**src/rtl/debug_pkt_pkg.sv**
```systemverilog
// Shared types and constants for the debug packet queue.
// Packet geometry, launch FSM states, settle length, checksum helper.
package debug_pkt_pkg;

  localparam int PKT_BYTES     = 6;
  localparam int PKT_W         = 48;
  localparam int SETTLE_CYCLES = 2;

  typedef enum logic [1:0] {
    IDLE,
    SETTLE,
    WAIT_DONE
  } state_e;

  // XOR of bytes 0..4; byte 5 is the slot the checksum replaces.
  function automatic logic [7:0] pkt_xor(
    input logic [PKT_W-1:0] p
  );
    logic [7:0] x;
    x = 8'h00;
    for (int i = 0; i < PKT_BYTES - 1; i++) begin
      x = x ^ p[i*8 +: 8];
    end
    return x;
  endfunction

endpackage

```
**src/rtl/debug_pkt_fifo.sv**
```systemverilog
// DEPTH x 48 packet FIFO with wrapping pointers and an occupancy count.
// Ports: clk, rst, push_i, pop_i, wdata_i -> rdata_o (head), level_o.
module debug_pkt_fifo
  import debug_pkt_pkg::*;
#(
  parameter  int DEPTH  = 8,
  localparam int ADDR_W = $clog2(DEPTH)
) (
  input  logic             clk,
  input  logic             rst,
  input  logic             push_i,
  input  logic             pop_i,
  input  logic [PKT_W-1:0] wdata_i,
  output logic [PKT_W-1:0] rdata_o,
  output logic [ADDR_W:0]  level_o
);

  logic [PKT_W-1:0]  mem_q [DEPTH];
  logic [ADDR_W-1:0] wr_ptr_q, wr_ptr_d;
  logic [ADDR_W-1:0] rd_ptr_q, rd_ptr_d;
  logic [ADDR_W:0]   level_q, level_d;

  // DEPTH is a power of two, so pointers wrap by overflow.
  always_comb begin
    wr_ptr_d = wr_ptr_q;
    rd_ptr_d = rd_ptr_q;
    level_d  = level_q;
    if (push_i) wr_ptr_d = wr_ptr_q + 1'b1;
    if (pop_i)  rd_ptr_d = rd_ptr_q + 1'b1;
    unique case ({push_i, pop_i})
      2'b10:   level_d = level_q + 1'b1;
      2'b01:   level_d = level_q - 1'b1;
      default: level_d = level_q;
    endcase
  end

  always_ff @(posedge clk) begin
    if (rst) begin
      wr_ptr_q <= '0;
      rd_ptr_q <= '0;
      level_q  <= '0;
    end else begin
      wr_ptr_q <= wr_ptr_d;
      rd_ptr_q <= rd_ptr_d;
      level_q  <= level_d;
    end
  end

  always_ff @(posedge clk) begin
    if (push_i) mem_q[wr_ptr_q] <= wdata_i;
  end

  assign rdata_o = mem_q[rd_ptr_q];
  assign level_o = level_q;

endmodule

```
**src/rtl/debug_packet_queue.sv**
```systemverilog
// Queues 6-byte debug packets and launches them to the UART sender.
// Ports: push_valid/ready/data in, data0..5 + count toggle out,
// complete from sender, level, sticky overflow.
// Build option PKT_CHECKSUM_EN: data5 carries XOR of bytes 0..4.
module debug_packet_queue
  import debug_pkt_pkg::*;
#(
  parameter  int DEPTH  = 8,
  localparam int ADDR_W = $clog2(DEPTH)
) (
  input  logic             clk,
  input  logic             rst,
  input  logic             push_valid,
  output logic             push_ready,
  input  logic [PKT_W-1:0] push_data,
  output logic [7:0]       data0,
  output logic [7:0]       data1,
  output logic [7:0]       data2,
  output logic [7:0]       data3,
  output logic [7:0]       data4,
  output logic [7:0]       data5,
  output logic             count,
  input  logic             complete,
  output logic [ADDR_W:0]  level,
  output logic             overflow
);

  localparam logic [ADDR_W:0] FULL_LVL = (ADDR_W+1)'(DEPTH);
  localparam logic [1:0] SETTLE_LAST = 2'(SETTLE_CYCLES - 1);

  state_e           state_q, state_d;
  logic [1:0]       settle_q, settle_d;
  logic [PKT_W-1:0] data_q, data_d;
  logic             ovf_q, ovf_d;
  logic             count_d;
  // Deliberately outside reset: a reset must never look like a launch.
  logic             count_q = 1'b0;

  logic             launch;
  logic             push_acc;
  logic [PKT_W-1:0] fifo_head;
  logic [PKT_W-1:0] head_pkt;
  logic [ADDR_W:0]  level_w;

  assign push_ready = (level_w != FULL_LVL);
  assign push_acc   = push_valid & push_ready;

  debug_pkt_fifo #(
    .DEPTH(DEPTH)
  ) u_fifo (
    .clk     (clk),
    .rst     (rst),
    .push_i  (push_acc),
    .pop_i   (launch),
    .wdata_i (push_data),
    .rdata_o (fifo_head),
    .level_o (level_w)
  );

`ifdef PKT_CHECKSUM_EN
  assign head_pkt = {pkt_xor(fifo_head), fifo_head[39:0]};
`else
  assign head_pkt = fifo_head;
`endif

  always_comb begin
    state_d  = state_q;
    settle_d = settle_q;
    data_d   = data_q;
    count_d  = count_q;
    launch   = 1'b0;
    ovf_d    = ovf_q | (push_valid & ~push_ready);
    unique case (state_q)
      IDLE: begin
        if (level_w != '0 && complete) begin
          launch   = 1'b1;
          data_d   = head_pkt;
          count_d  = ~count_q;
          settle_d = '0;
          state_d  = SETTLE;
        end
      end
      // Sender lowers complete a cycle after the toggle; ignore it here.
      SETTLE: begin
        if (settle_q == SETTLE_LAST) state_d = WAIT_DONE;
        else settle_d = settle_q + 1'b1;
      end
      WAIT_DONE: begin
        if (complete) state_d = IDLE;
      end
      default: state_d = IDLE;
    endcase
  end

  always_ff @(posedge clk) begin
    if (rst) begin
      state_q  <= IDLE;
      settle_q <= '0;
      data_q   <= '0;
      ovf_q    <= 1'b0;
    end else begin
      state_q  <= state_d;
      settle_q <= settle_d;
      data_q   <= data_d;
      ovf_q    <= ovf_d;
    end
  end

  always_ff @(posedge clk) begin
    if (!rst) count_q <= count_d;
  end

  assign data0    = data_q[7:0];
  assign data1    = data_q[15:8];
  assign data2    = data_q[23:16];
  assign data3    = data_q[31:24];
  assign data4    = data_q[39:32];
  assign data5    = data_q[47:40];
  assign count    = count_q;
  assign level    = level_w;
  assign overflow = ovf_q;

endmodule

```
**config.mk**
```make
export PLATFORM = ihp-sg13g2
export DESIGN_NAME = debug_packet_queue
export DESIGN_NICKNAME = d
export VERILOG_FILES = /design/src/rtl/debug_pkt_pkg.sv /design/src/rtl/debug_pkt_fifo.sv /design/src/rtl/debug_packet_queue.sv
export SDC_FILE = /design/constraint.sdc
export NUM_CORES = 1
export LEC_CHECK = 0
export ABC_CLOCK_PERIOD_IN_PS = 3890
export BUFFER_PORTS_ARGS = -buffer_cell sg13g2_buf_2
export CAP_MARGIN = 20
export CORE_UTILIZATION = 60
export CTS_CLUSTER_SIZE = 5
export DETAILED_ROUTE_END_ITERATION = 12
export PLACE_DENSITY_LB_ADDON = 0.12
export SYNTH_ARGS = -nofsm -noshare
export SYNTH_HDL_FRONTEND = slang
export SYNTH_SLANG_ARGS = --single-unit
```
**constraint.sdc**
```tcl
create_clock -name clk -period 3.89 [get_ports clk]
set_input_delay 0.389 -clock clk [delete_from_list [all_inputs] [get_ports clk]]
set_output_delay 0.389 -clock clk [all_outputs]
set_load 0.02 [all_outputs]
```
After elaboration in Yosys (flattened, before gate mapping) --
Memory sizes are Yosys's and may differ from the RTL's. A register that Yosys moved wholly into a read port is not among the register bits. Cells that the tools add are included.
Word-level totals: flip-flop bits (word level) 16, word-level logic and storage cells 50, RAM bits 384, memories 1, output and inout bits 55
Memories:
- u_fifo.mem_q | words 8, width 48, rd ports 1, clocked after memory_dff 1, wr ports 1, RTL line debug_pkt_fifo.sv:18 | logic [PKT_W-1:0] mem_q [DEPTH];
Operators by class: multiplexer cells 12, equality and inequality tests 10, add/sub/neg operators 5, bitwise logic cells 6, reductions and logical operators 9
Operators by type and width (count):
- $mux 2 | 5
- $reduce_and 3->1 | 3
- $ne 2x2->1 const B | 4
- $pmux 4 s2 | 1
- $add 3x1->3 const B | 2
- $eq 2x1->1 const B | 3
- $pmux 2 s3 | 1
- $add 4x1->4 const B | 1
- $eq 2x2->1 const B | 2
- $mux 1 | 4
- $ne 4x4->1 const B | 1
- $pmux 2 s2 | 1
- $reduce_bool 2->1 | 2
- $reduce_bool 4->1 | 1
- $sub 4x1->4 const B | 1
- $not 1->1 | 3
- $add 2x1->2 const B | 1
- $and 1x1->1 | 2
- $logic_not 2->1 | 1
- $reduce_and 2->1 | 1
- $logic_and 1x1->1 | 1
- $or 1x1->1 | 1

Longest topological paths before layout --
Gate-level depths: netlist of the first run.
depth in word-level cells 6, mapped depth 11, depth with buffers taken out 5

Modules after synthesis --
From an unflattened synthesis of the first run, not the netlist that was laid out.
Second synthesis, totals: cell total of the unflattened synthesis 1343, area, all modules 38017.0 um2
Modules (own cells, without submodules):
- debug_pkt_fifo | cells an instance 1099, area an instance 33018.4 um2, instances 1
- debug_packet_queue | cells an instance 244, area an instance 4998.6 um2, instances 1

Worst setup path after synthesis of the first run --
No wires, ideal clock.
path type input to register, start point in push_valid, end point mem u_fifo.mem_q[0][20], setup slack 2.479 ns, cell stages on the path 10, arrival time 1.289 ns, setup time 0.122 ns, cell sequence buf_2 o21ai_1 buf_4 nand2b_1 buf_8 nor3_2 buf_4 buf_16 buf_16 mux2_1
On the way: word-level cells in the longest chain between the ends 3
RTL lines:
- start: declaration | RTL line debug_packet_queue.sv:13 | input logic push_valid,
- $and 1x1->1 | RTL line debug_packet_queue.sv:46 | assign push_acc = push_valid & push_ready;
- $mux 1 | RTL line debug_pkt_fifo.sv:50 | if (push_i) mem_q[wr_ptr_q] <= wdata_i;
- $mux 1 (implied by the code) | RTL line debug_pkt_fifo.sv:50
- end: declaration | RTL line debug_pkt_fifo.sv:18
Every way passes these cells.

Worst setup path after layout of the first run --
start point reg u_fifo.level_q[1], in the netlist u_fifo.level_o[1], end point mem u_fifo.mem_q[1][30]
On the way: word-level cells in the longest chain between the ends 4
RTL lines:
- start: declaration | RTL line debug_pkt_fifo.sv:21 | logic [ADDR_W:0] level_q, level_d;
- start signal: assignment | RTL line debug_pkt_fifo.sv:45 | level_q <= level_d;
- $ne 4x4->1 | RTL line debug_packet_queue.sv:45 | assign push_ready = (level_w != FULL_LVL);
- $and 1x1->1 | RTL line debug_packet_queue.sv:46
- $mux 1 | RTL line debug_pkt_fifo.sv:50
- $mux 1 (implied by the code) | RTL line debug_pkt_fifo.sv:50
Every way passes these cells.

==> flow_summary_export.csv, run 1 <==
group,metric,value,unit
setup_path,start_kind,"register",
setup_path,worstSetupPathType,"register to register",
clock_tree,cts_setup_buffers,0,
floorplanning,die_width,285,um
yosys,yosysSeqAreaShare,58.5,%
yosys,synth_cell_types,30,
layout,final_cell_area,45200,um^2
power_and_ir_drop,peakVddDrop,3.39,mV
floorplanning,die_y,285,um
clock_tree,cts_tree,"done",
clock_tree,postCtsResizedCells,0,
timing,slew_violations,0,
hold_path,min_path_type,"input pin to register",
floorplanning,rows,65,
layout,drive_gt1_share,11.5,%
global_routing,antenna_found_initial,0,
setup_path,path_buf_inv,3,
timing,finClkSkew,0.00930,ns
yosys,synth_comb_area_leader,"multiplexers",
timing,finalSetupViolations,0,
layout,instances_no_fill,2000,
clock_tree,path_clk_slew,0.02,ns
drt,firstDrtPassIters,4,
timing,hold_viol,0,
floorplanning,initial_core_util,61.2,%
floorplanning,ioPinCount,107,
global_routing,metal4_usage,0.127,%
flow_run,drv_cap,0,
global_routing,grt_util_all_layers,10.3,%
timing,worstMarginPinSlew,0.745,ns
floorplanning,nWellTaps,0,
clock_tree,cts_buffers,107,
yosys,syn_inst,1372,
yosys,synth_warnings,1,
floorplanning,coreArea,61300,um^2
clock_tree,clk_latency,0.41,ns
layout,fill_cells,2351,
drt,wire_per_inst,31.6,um
run_status,violations,"max-fanout violations",
placement,port_buffers,106,
power_and_ir_drop,p_per_area,342,nW/um^2
yosys,synthSimpleGateAreaFrac,5.67,%
global_routing,grtUsagemetal3,16.5,%
setup_path,timing.rr.start,"u_fifo.level_o[1]",
placement,place.detailed.hpwl,45000,um
global_routing,gr-total-overflow,0,
layout,layout.nets,2047,
setup_path,slowest_delay,0.64,ns
drt,dr_wl_metal3,27800,um
setup_path,timing.critical_path.from,"u_fifo.level_o[1]",
clock_tree,cts_sinks,448,
setup_path,cp-end-kind,"register",
yosys,ys_ff_latch,448,
yosys,synthXorXnorAreaFrac,0.232,%
global_routing,grtUsagemetal2,25.4,%
setup_path,crit_top_cell,"buf_1",
placement,gp_congestion,0.472,
placement,placedInstanceArea,40100,um^2
floorplanning,dieArea,81300,um^2
drt,finalWirelength,63100,um
hold_path,worstHoldStart,"rst",
setup_path,path_delay_family,"simple AND/OR/NAND/NOR gates",
drt,ant_nets,0,
clock_tree,clock_path_buffers,3,
setup_path,cp.required,4.18,ns
yosys,synth_area,37500,um^2
setup_path,worstPathCellList,"buf_1 > or2_2 > o21ai_1 > nor2_2 > nand3_1 > buf_1 > buf_1 > mux2_1",
clock_tree,h-tree-depth,4,
timing,drv_fanout,1,
drt,drt-metal2-wl,34400,um
clock_tree,clock-root-buffer,"buf_8",
layout,antenna_cells,0,
timing,period_needed,2.36,ns
timing,hold_slack,0.159,ns
power_and_ir_drop,total_power,15.5,mW
global_routing,grt.busiest_layer,"Metal2",
timing,relSlewSlack,70.3,%
placement,placed_cells,1886,
global_routing,grt_pass1_wl,97700,um
setup_path,crit_fanout,8,
run_status,status,"finished with violations",
drt,via_per_inst,5.90,
drt,drc,0,
drt,dr_wl_metal4,963,um
power_and_ir_drop,leakage,1380,nW
yosys,yosys-mux-area-fraction,28.3,%
timing,finalSetupTns,0,ns
drt,drtIter0Drc,494,
setup_path,critical_path_arrival,2.64,ns
global_routing,grt_pass1_vias,13100,
timing,rsz0062_at_grt,"no",
layout,syn_to_final_growth,20.5,%
yosys,synth_compound_area_share,0.517,%
yosys,synth_area_per_cell,27.4,um^2
global_routing,grt_max_degree,17,
timing,min_period_over_period,60.6,%
setup_path,slowest_stage,"nand3_1",
clock_tree,ctsHoldBuffers,0,
drt,num_vias,11800,
timing,fmax,0.424,GHz
layer usage:
metal | vias to the layer above | share of wire [%]
Metal4 | 0 | 1.5
Metal5 | - | 0
Metal1 | 6206 | -
Metal2 | 5440 | 54
Metal3 | 144 | 44
through the flow:
stage,utilization [%],setup slack [ns]
after CTS,73.7,1.49
after global routing,73.7,1.30
final,73.7,1.53
after global placement,65.4,1.52
after detailed placement,65.4,1.52
after floorplan,-,2.48
registers in the layout, indices dropped and copies added, names as in the netlist:
name,count
u_fifo.mem_q,384
u_fifo.rd_ptr_q,3
overflow,1
u_fifo.level_o,4
count,1
data_q,48
state_q,2
u_fifo.wr_ptr_q,3
settle_q,2
placed cells by master (no fill, tap or decap), types with 6 or more instances in the layout:
cell type  netlist  final
inv_1            8      8
nor2b_1         10     10
buf_1           77    116
dfrbpq_1       448    448
mux4_1          96     96
nor4_1          50     50
tiehi            1    448
nor2_1         155    155
buf_2           19    109
nand3_1          6      6
nand2_1          9      9
buf_16          23    112
a21oi_1         11     11
mux2_1         384    384
power breakdown:
part,switching [mW],internal [mW]
clock network,1.64,4.18
logic,0.811,1.04
registers,0.341,7.47
synthesized netlist by cell type, drive strengths merged:
master | number | area share [%]
dfrbpq | 448 | 58
mux2 | 384 | 19
buf | 158 | 6.7
nor2 | 157 | 3.1
mux4 | 96 | 9.7
nor4 | 50 | 1.5
a21oi | 11 | 0.27
nor2b | 10 | 0.24
nand2 | 9 | 0.17
inv | 8 | 0.12
nor3 | 8 | 0.27
nand3 | 6 | 0.15
o21ai | 5 | 0.12
nand2b | 4 | 0.097
and3 | 3 | 0.10
xnor2 | 3 | 0.12
xor2 | 3 | 0.12
a22oi | 2 | 0.058
or4 | 2 | 0.077
a21o | 1 | 0.034
a221oi | 1 | 0.039
and2 | 1 | 0.024
or2 | 1 | 0.029
tiehi | 1 | 0.019
worst paths after layout:
kind | endpoint | slack (ns) | cells after the start
max | u_fifo.mem_q[1][30] | 1.53 | 8
min reg2reg | count | 0.28 | 1
max reg2reg | u_fifo.mem_q[1][30] | 1.53 | 8
min | overflow | 0.16 | 2
final cells by class:
cell class	instances	area, um^2	share of cell area, %
multi-input combinational	757	13000	28.8
sequential	448	21900	48.5
inverter	8	43.5	0.0963
clock buffer	113	5100	11.3
timing repair buffer	225	1830	4.05
tie	448	3250	7.19
clock inverter	1	7.26	0.0161
kinds of logic (layout without fill, tap and decap cells):
| group | count (synthesis) | after routing |
|---|---|---|
| compound gates | 20 | 20 |
| xor+xnor | 6 | 6 |
| buf+inv | 166 | 347 |
| flops | 448 | 448 |
| mux | 480 | 480 |
| other cells | 1 | 448 |
| simple gates | 251 | 251 |
Power figures use the tool's default switching activity.
==> inputs of run 2 (changes only) <==
Settings changed: ABC_AREA set to 1, ABC_CLOCK_PERIOD_IN_PS 3890 to 2200.
Clock period 3.89 ns to 2.2 ns, I/O delays scaled along.
==> flow_summary_export.csv, run 2 <==
group,metric,value,unit
run_status,status,"finished with violations",
run_status,violations,"max-fanout violations",
floorplanning,rows,65,
setup_path,slowest_delay,0.26,ns
global_routing,grt_pass1_vias,15800,
floorplanning,ioPinCount,107,
setup_path,worstSetupPathType,"register to register",
drt,drc,0,
yosys,synth_area,37600,um^2
layout,drive_gt1_share,10.1,%
setup_path,worst_r2r_path_depth,11,
setup_path,crit_top_cell,"nor2_2",
global_routing,gr-total-overflow,0,
yosys,synth_area_per_cell,20.0,um^2
yosys,ys_ff_latch,448,
layout,layout.nets,2623,
drt,firstDrtPassIters,5,
global_routing,grt_max_degree,17,
yosys,synth_top_area_share,58.3,%
global_routing,grt_util_all_layers,11.4,%
drt,ant_nets,0,
placement,pre_cts_slack,0.440,ns
setup_path,crit_fanout,8,
setup_path,path_buf_inv,4,
yosys,synth_common_cells,"448 x dfrbpq_1, 303 x mux2_1, 201 x a21oi_1",
floorplanning,die_width,285,um
setup_path,slowest_stage,"buf_1",
timing,hold_viol,0,
layout,syn_to_final_growth,23.3,%
flow_run,drv_cap,0,
setup_path,cp-end-kind,"register",
clock_tree,cts_sinks,448,
timing,rsz0062_at_grt,"no",
setup_path,critical_path_arrival,2.06,ns
layout,largest_reg_flops,384,
drt,drtIter0Drc,770,
floorplanning,dieArea,81500,um^2
drt,wire_per_inst,27.5,um
timing,fmax,0.566,GHz
timing,period_needed,1.77,ns
power_and_ir_drop,p_per_area,660,nW/um^2
power_and_ir_drop,peakVddDrop,11.3,mV
clock_tree,clock_path_buffers,3,
floorplanning,nWellTaps,0,
clock_tree,clk_latency,0.41,ns
timing,min_period_over_period,80.3,%
timing,slew_violations,0,
global_routing,metal4_usage,0.447,%
timing,relSlewSlack,84.5,%
floorplanning,initial_core_util,61.2,%
clock_tree,cts_setup_buffers,0,
setup_path,worst-path-stages,11,
yosys,synth_most_common_cell,"dfrbpq_1",
timing,finClkSkew,0.00653,ns
setup_path,cp.required,2.49,ns
global_routing,grtUsagemetal2,28.0,%
timing,finalSetupTns,0,ns
drt,finalWirelength,70900,um
setup_path,path_delay_family,"simple AND/OR/NAND/NOR gates",
layout,regMostFlops,"u_fifo.mem_q",
placement,port_buffers,106,
clock_tree,path_clk_slew,0.02,ns
layout,antenna_cells,0,
power_and_ir_drop,total_power,30.6,mW
placement,place.detailed.hpwl,51700,um
yosys,ys.flop_type,"dfrbpq_1",
timing,drv_fanout,1,
hold_path,min_path_type,"input pin to register",
hold_path,hold_depth,3,
timing,setup_ws,0.433,ns
clock_tree,clock-root-buffer,"buf_8",
clock_tree,cts_buffers,107,
drt,num_vias,14900,
floorplanning,coreArea,61400,um^2
timing,worstMarginPinSlew,0.390,ns
setup_path,start_kind,"register",
yosys,yosysSeqAreaShare,58.3,%
yosys,syn_inst,1878,
clock_tree,h-tree-depth,4,
placement,gp_congestion,0.471,
yosys,yosys.area.top_type,"dfrbpq_1",
power_and_ir_drop,leakage,1290,nW
yosys,synth_warnings,1,
floorplanning,die_y,285,um
global_routing,grt_pass1_wl,111000,um
global_routing,antenna_found_initial,0,
yosys,synth_area_leaders,"dfrbpq_1 58%, mux2_1 15%, a21oi_1 4.8%",
drt,via_per_inst,5.77,
yosys,synth_cell_types,25,
clock_tree,cts_tree,"done",
global_routing,grt.busiest_layer,"Metal2",
global_routing,grtUsagemetal3,18.2,%
timing,finalSetupViolations,0,
setup_path,worstPathCellList,"nor2_2 > nand3_1 > nand2_2 > nor2_2 > inv_4 > nor2_2 > inv_2 > nor2_2 > buf_2 > buf_1 > mux2_1",
layout,final_cell_mix,"448 x dfrbpq_1, 448 x tiehi, 303 x mux2_1",
-- run 2: changes by cell type in the layout (fill, tap and decap cells not counted), moves of 14 or more --
cell / previous run / this run
a21oi_1: 11 / 201
a221oi_1: 1 / 15
a22oi_1: 2 / 24
buf_1: 116 / 194
buf_2: 109 / 123
inv_1: 8 / 95
mux2_1: 384 / 303
mux4_1: 96 / 0
nand2_1: 9 / 200
nand3_1: 6 / 120
nor2_1: 155 / 48
nor3_1: 4 / 21
nor4_1: 50 / 0
o21ai_1: 5 / 191
-- run 2: final cells by class --
| cell class | instances | area [um^2] |
|---|---|---|
| Timing Repair Buffer | 330 | 2780 |
| Multi-Input combinational cell | 1136 | 12800 |
| Clock buffer | 113 | 5100 |
| Sequential cell | 448 | 21900 |
| Fill cell | 2457 | 15000 |
| Tie cell | 448 | 3250 |
| Inverter | 100 | 564 |
| Clock inverter | 1 | 7.26 |
-- run 2: repair_timing --
item,in CTS,in global routing
gates resized for setup,0,0
hold buffers,4,0
endpoints found under the hold margin,8,0
-- run 2: worst paths after layout --
kind                                        start             endpoint  slack (ns)
worst max-delay path            u_fifo.level_o[2]  u_fifo.mem_q[7][44]        0.43
worst min-delay path                   push_valid             overflow        0.04
worst max register to register  u_fifo.level_o[2]  u_fifo.mem_q[7][44]        0.43
worst min register to register        settle_q[1]          settle_q[1]        0.27
-- run 2: logic make-up after synthesis --
group	count (synthesis)	share of synthesized area (%)
other cells	1	0.0193
xor+xnor	1	0.0386
buf+inv	293	7.76
flops	448	58.3
compound gates	431	10.7
simple gates	401	8.52
mux	303	14.6
-- run 2: metrics by stage --
step / area [um^2] / std cells / hold slack (ns) / util (%)
2_1_floorplan: 40900 / 2325 / 0.255 / -
3_3_place_gp: 41200 / 2458 / 0.266 / 67.1
3_5_place_dp: 41200 / 2458 / 0.268 / 67.1
4_1_cts: 46400 / 2576 / 0.000183 / 75.5
5_1_grt: 46400 / 2576 / 0.00732 / 75.5
6_report: 46400 / 2576 / 0.0393 / 75.5
-- run 2: report_power, final --
group / total [mW] / internal, mW / switching (mW)
Sequential: 15.3 / 14.5 / 0.820
Clock: 10.3 / 7.39 / 2.91
Combinational: 5.03 / 2.17 / 2.86
-- run 2: metal layers --
layer / wire length [um] / up-vias
Metal1: - / 7741
Metal2: 37400 / 6802
Metal3: 31200 / 322
Metal4: 2230 / 4
Metal5: 1 / -
-- run 2: worst reg2reg max path, stage delays in order (launching register included) --
cell and delay (ns):
dfrbpq_1 0.24, nor2_2 0.08, nand3_1 0.07, nand2_2 0.09
nor2_2 0.15, inv_4 0.05, nor2_2 0.08, inv_2 0.06
nor2_2 0.16, buf_2 0.20, buf_1 0.26, mux2_1 0.22
==> inputs of run 3 (changes only) <==
Settings changed: ABC_AREA 1 to 0, ABC_CLOCK_PERIOD_IN_PS 2200 to 1620, CORE_UTILIZATION 60 to 54.
Clock period 2.2 ns to 1.62 ns, I/O delays scaled along.
==> flow_summary_export.csv, run 3 (synthesized netlist as in run 1, its figures left out) <==
group,metric,value,unit
run_status,status,"finished with violations",
run_status,violations,"max-fanout violations",
power_and_ir_drop,p_comb_share,12.6,%
hold_path,worstHoldStart,"push_data[24]",
timing,setup_ws,0.0821,ns
setup_path,worstSetupPathType,"register to register",
global_routing,grt_max_degree,17,
timing,slew_violations,0,
layout,antenna_cells,0,
drt,ant_nets,0,
setup_path,cp-end-kind,"register",
power_and_ir_drop,peakVddDrop,13.5,mV
layout,instances_no_fill,2088,
timing,hold_viol,0,
setup_path,crit_fanout,6,
layout,regMostFlops,"u_fifo.mem_q",
power_and_ir_drop,swShare,18.0,%
power_and_ir_drop,p_switching,6.72,mW
timing,finalSetupTns,0,ns
hold_path,min_path_type,"input pin to register",
layout,final_cell_mix,"448 x dfrbpq_1, 448 x tiehi, 384 x mux2_1",
timing,min_period_over_period,94.9,%
drt,firstDrtPassIters,4,
setup_path,timing.critical_path.from,"u_fifo.level_o[1]",
clock_tree,path_clk_slew,0.02,ns
floorplanning,nWellTaps,0,
timing,rsz0062_at_grt,"no",
drt,via_per_inst,5.64,
timing,fmax,0.650,GHz
timing,finalSetupViolations,0,
global_routing,grt_pass1_wl,97400,um
placement,placed_cells,1924,
setup_path,worstPathCellList,"or2_2 > o21ai_1 > buf_2 > nor2_2 > nand3_1 > buf_2 > buf_1 > mux2_1",
global_routing,grt_util_all_layers,9.36,%
setup_path,critical_path_arrival,1.83,ns
layout,syn_to_final_growth,25.1,%
timing,drv_fanout,1,
drt,finalWirelength,63600,um
layout,layout.nets,2135,
timing,hold_slack,0.0269,ns
layout,largest_reg_flops,384,
power_and_ir_drop,internal_power,30.7,mW
power_and_ir_drop,p_per_area,796,nW/um^2
drt,drtIter0Drc,431,
setup_path,timing.rr.start,"u_fifo.level_o[1]",
floorplanning,coreArea,68600,um^2
layout,final_cell_area,47000,um^2
placement,placedInstanceArea,41000,um^2
clock_tree,cts_sinks,448,
floorplanning,rows,69,
placement,gp_congestion,0.474,
clock_tree,clk_latency,0.41,ns
setup_path,start_kind,"register",
power_and_ir_drop,seqPwrFrac,50.1,%
floorplanning,die_width,299,um
flow_run,drv_cap,0,
clock_tree,cts_tree,"done",
timing,finClkSkew,0.00808,ns
floorplanning,die_y,299,um
power_and_ir_drop,total_power,37.4,mW
timing,period_needed,1.54,ns
global_routing,gr-total-overflow,0,
floorplanning,initial_core_util,54.7,%
layout,fill_cells,2876,
global_routing,antenna_found_initial,0,
power_and_ir_drop,p_clk_share,37.4,%
clock_tree,cts_buffers,107,
setup_path,slowest_stage,"o21ai_1",
setup_path,path_delay_family,"buffers and inverters",
global_routing,grt_pass1_vias,13100,
clock_tree,clock_path_buffers,3,
setup_path,slowest_delay,0.24,ns
setup_path,cp.required,1.91,ns
drt,num_vias,11800,
placement,place.detailed.hpwl,46100,um
placement,pre_cts_slack,0.0524,ns
setup_path,path_buf_inv,3,
timing,worstMarginPinSlew,0.344,ns
timing,relSlewSlack,86.3,%
drt,drc,0,
placement,port_buffers,106,
setup_path,crit_top_cell,"buf_2",
clock_tree,clock-root-buffer,"buf_8",
layout,fin_util,68.5,%
layout,drive_gt1_share,15.5,%
power_and_ir_drop,leakage,1750,nW
clock_tree,h-tree-depth,4,
floorplanning,ioPinCount,107,
drt,wire_per_inst,30.5,um
floorplanning,dieArea,89200,um^2
## run 3: cell type report
class | count | area (um^2) | area share, %
tie | 448 | 3250 | 6.92
clock buffer | 113 | 5100 | 10.9
sequential | 448 | 21900 | 46.7
timing repair buffer | 313 | 3580 | 7.63
multi-input combinational | 757 | 13000 | 27.7
inverter | 8 | 43.5 | 0.0927
clock inverter | 1 | 7.26 | 0.0155
## run 3: per-layer routing
metal	part of all wire (%)	wire length, um	GRT usage [%]
Metal4	0.80	509	0.124
Metal3	45	28900	15.4
Metal5	0	0	0
Metal2	54	34300	22.6
## run 3: power groups by stage
stage	clock network [mW]	registers [mW]	logic (mW)
after floorplan	0	18.7	3.34
after global placement	0	18.8	4.57
after detailed placement	0	18.9	4.62
after CTS	14.1	18.8	4.74
after global routing	14.5	18.9	5.11
final	14.0	18.7	4.70
## run 3: worst reg2reg max path: stages, from the launching register on
cell and delay (ns):
dfrbpq_1 0.18, or2_2 0.14, o21ai_1 0.24, buf_2 0.16, nor2_2 0.06, nand3_1 0.09, buf_2 0.15, buf_1 0.19
mux2_1 0.20
## run 3: path summary, 6_finish.rpt
kind	to	slack [ns]	cells after the start
worst max-delay path	u_fifo.mem_q[7][8]	0.08	8
worst min-delay path	u_fifo.mem_q[1][24]	0.03	2
worst max register to register	u_fifo.mem_q[7][8]	0.08	8
worst min register to register	count	0.28	1
## run 3: what timing repair did
item	4_1_cts	5_1_grt
endpoints found under the hold margin	325	0
resized for setup	0	5
setup buffers	0	1
setup endpoints to repair	0	86
hold buffers	49	0
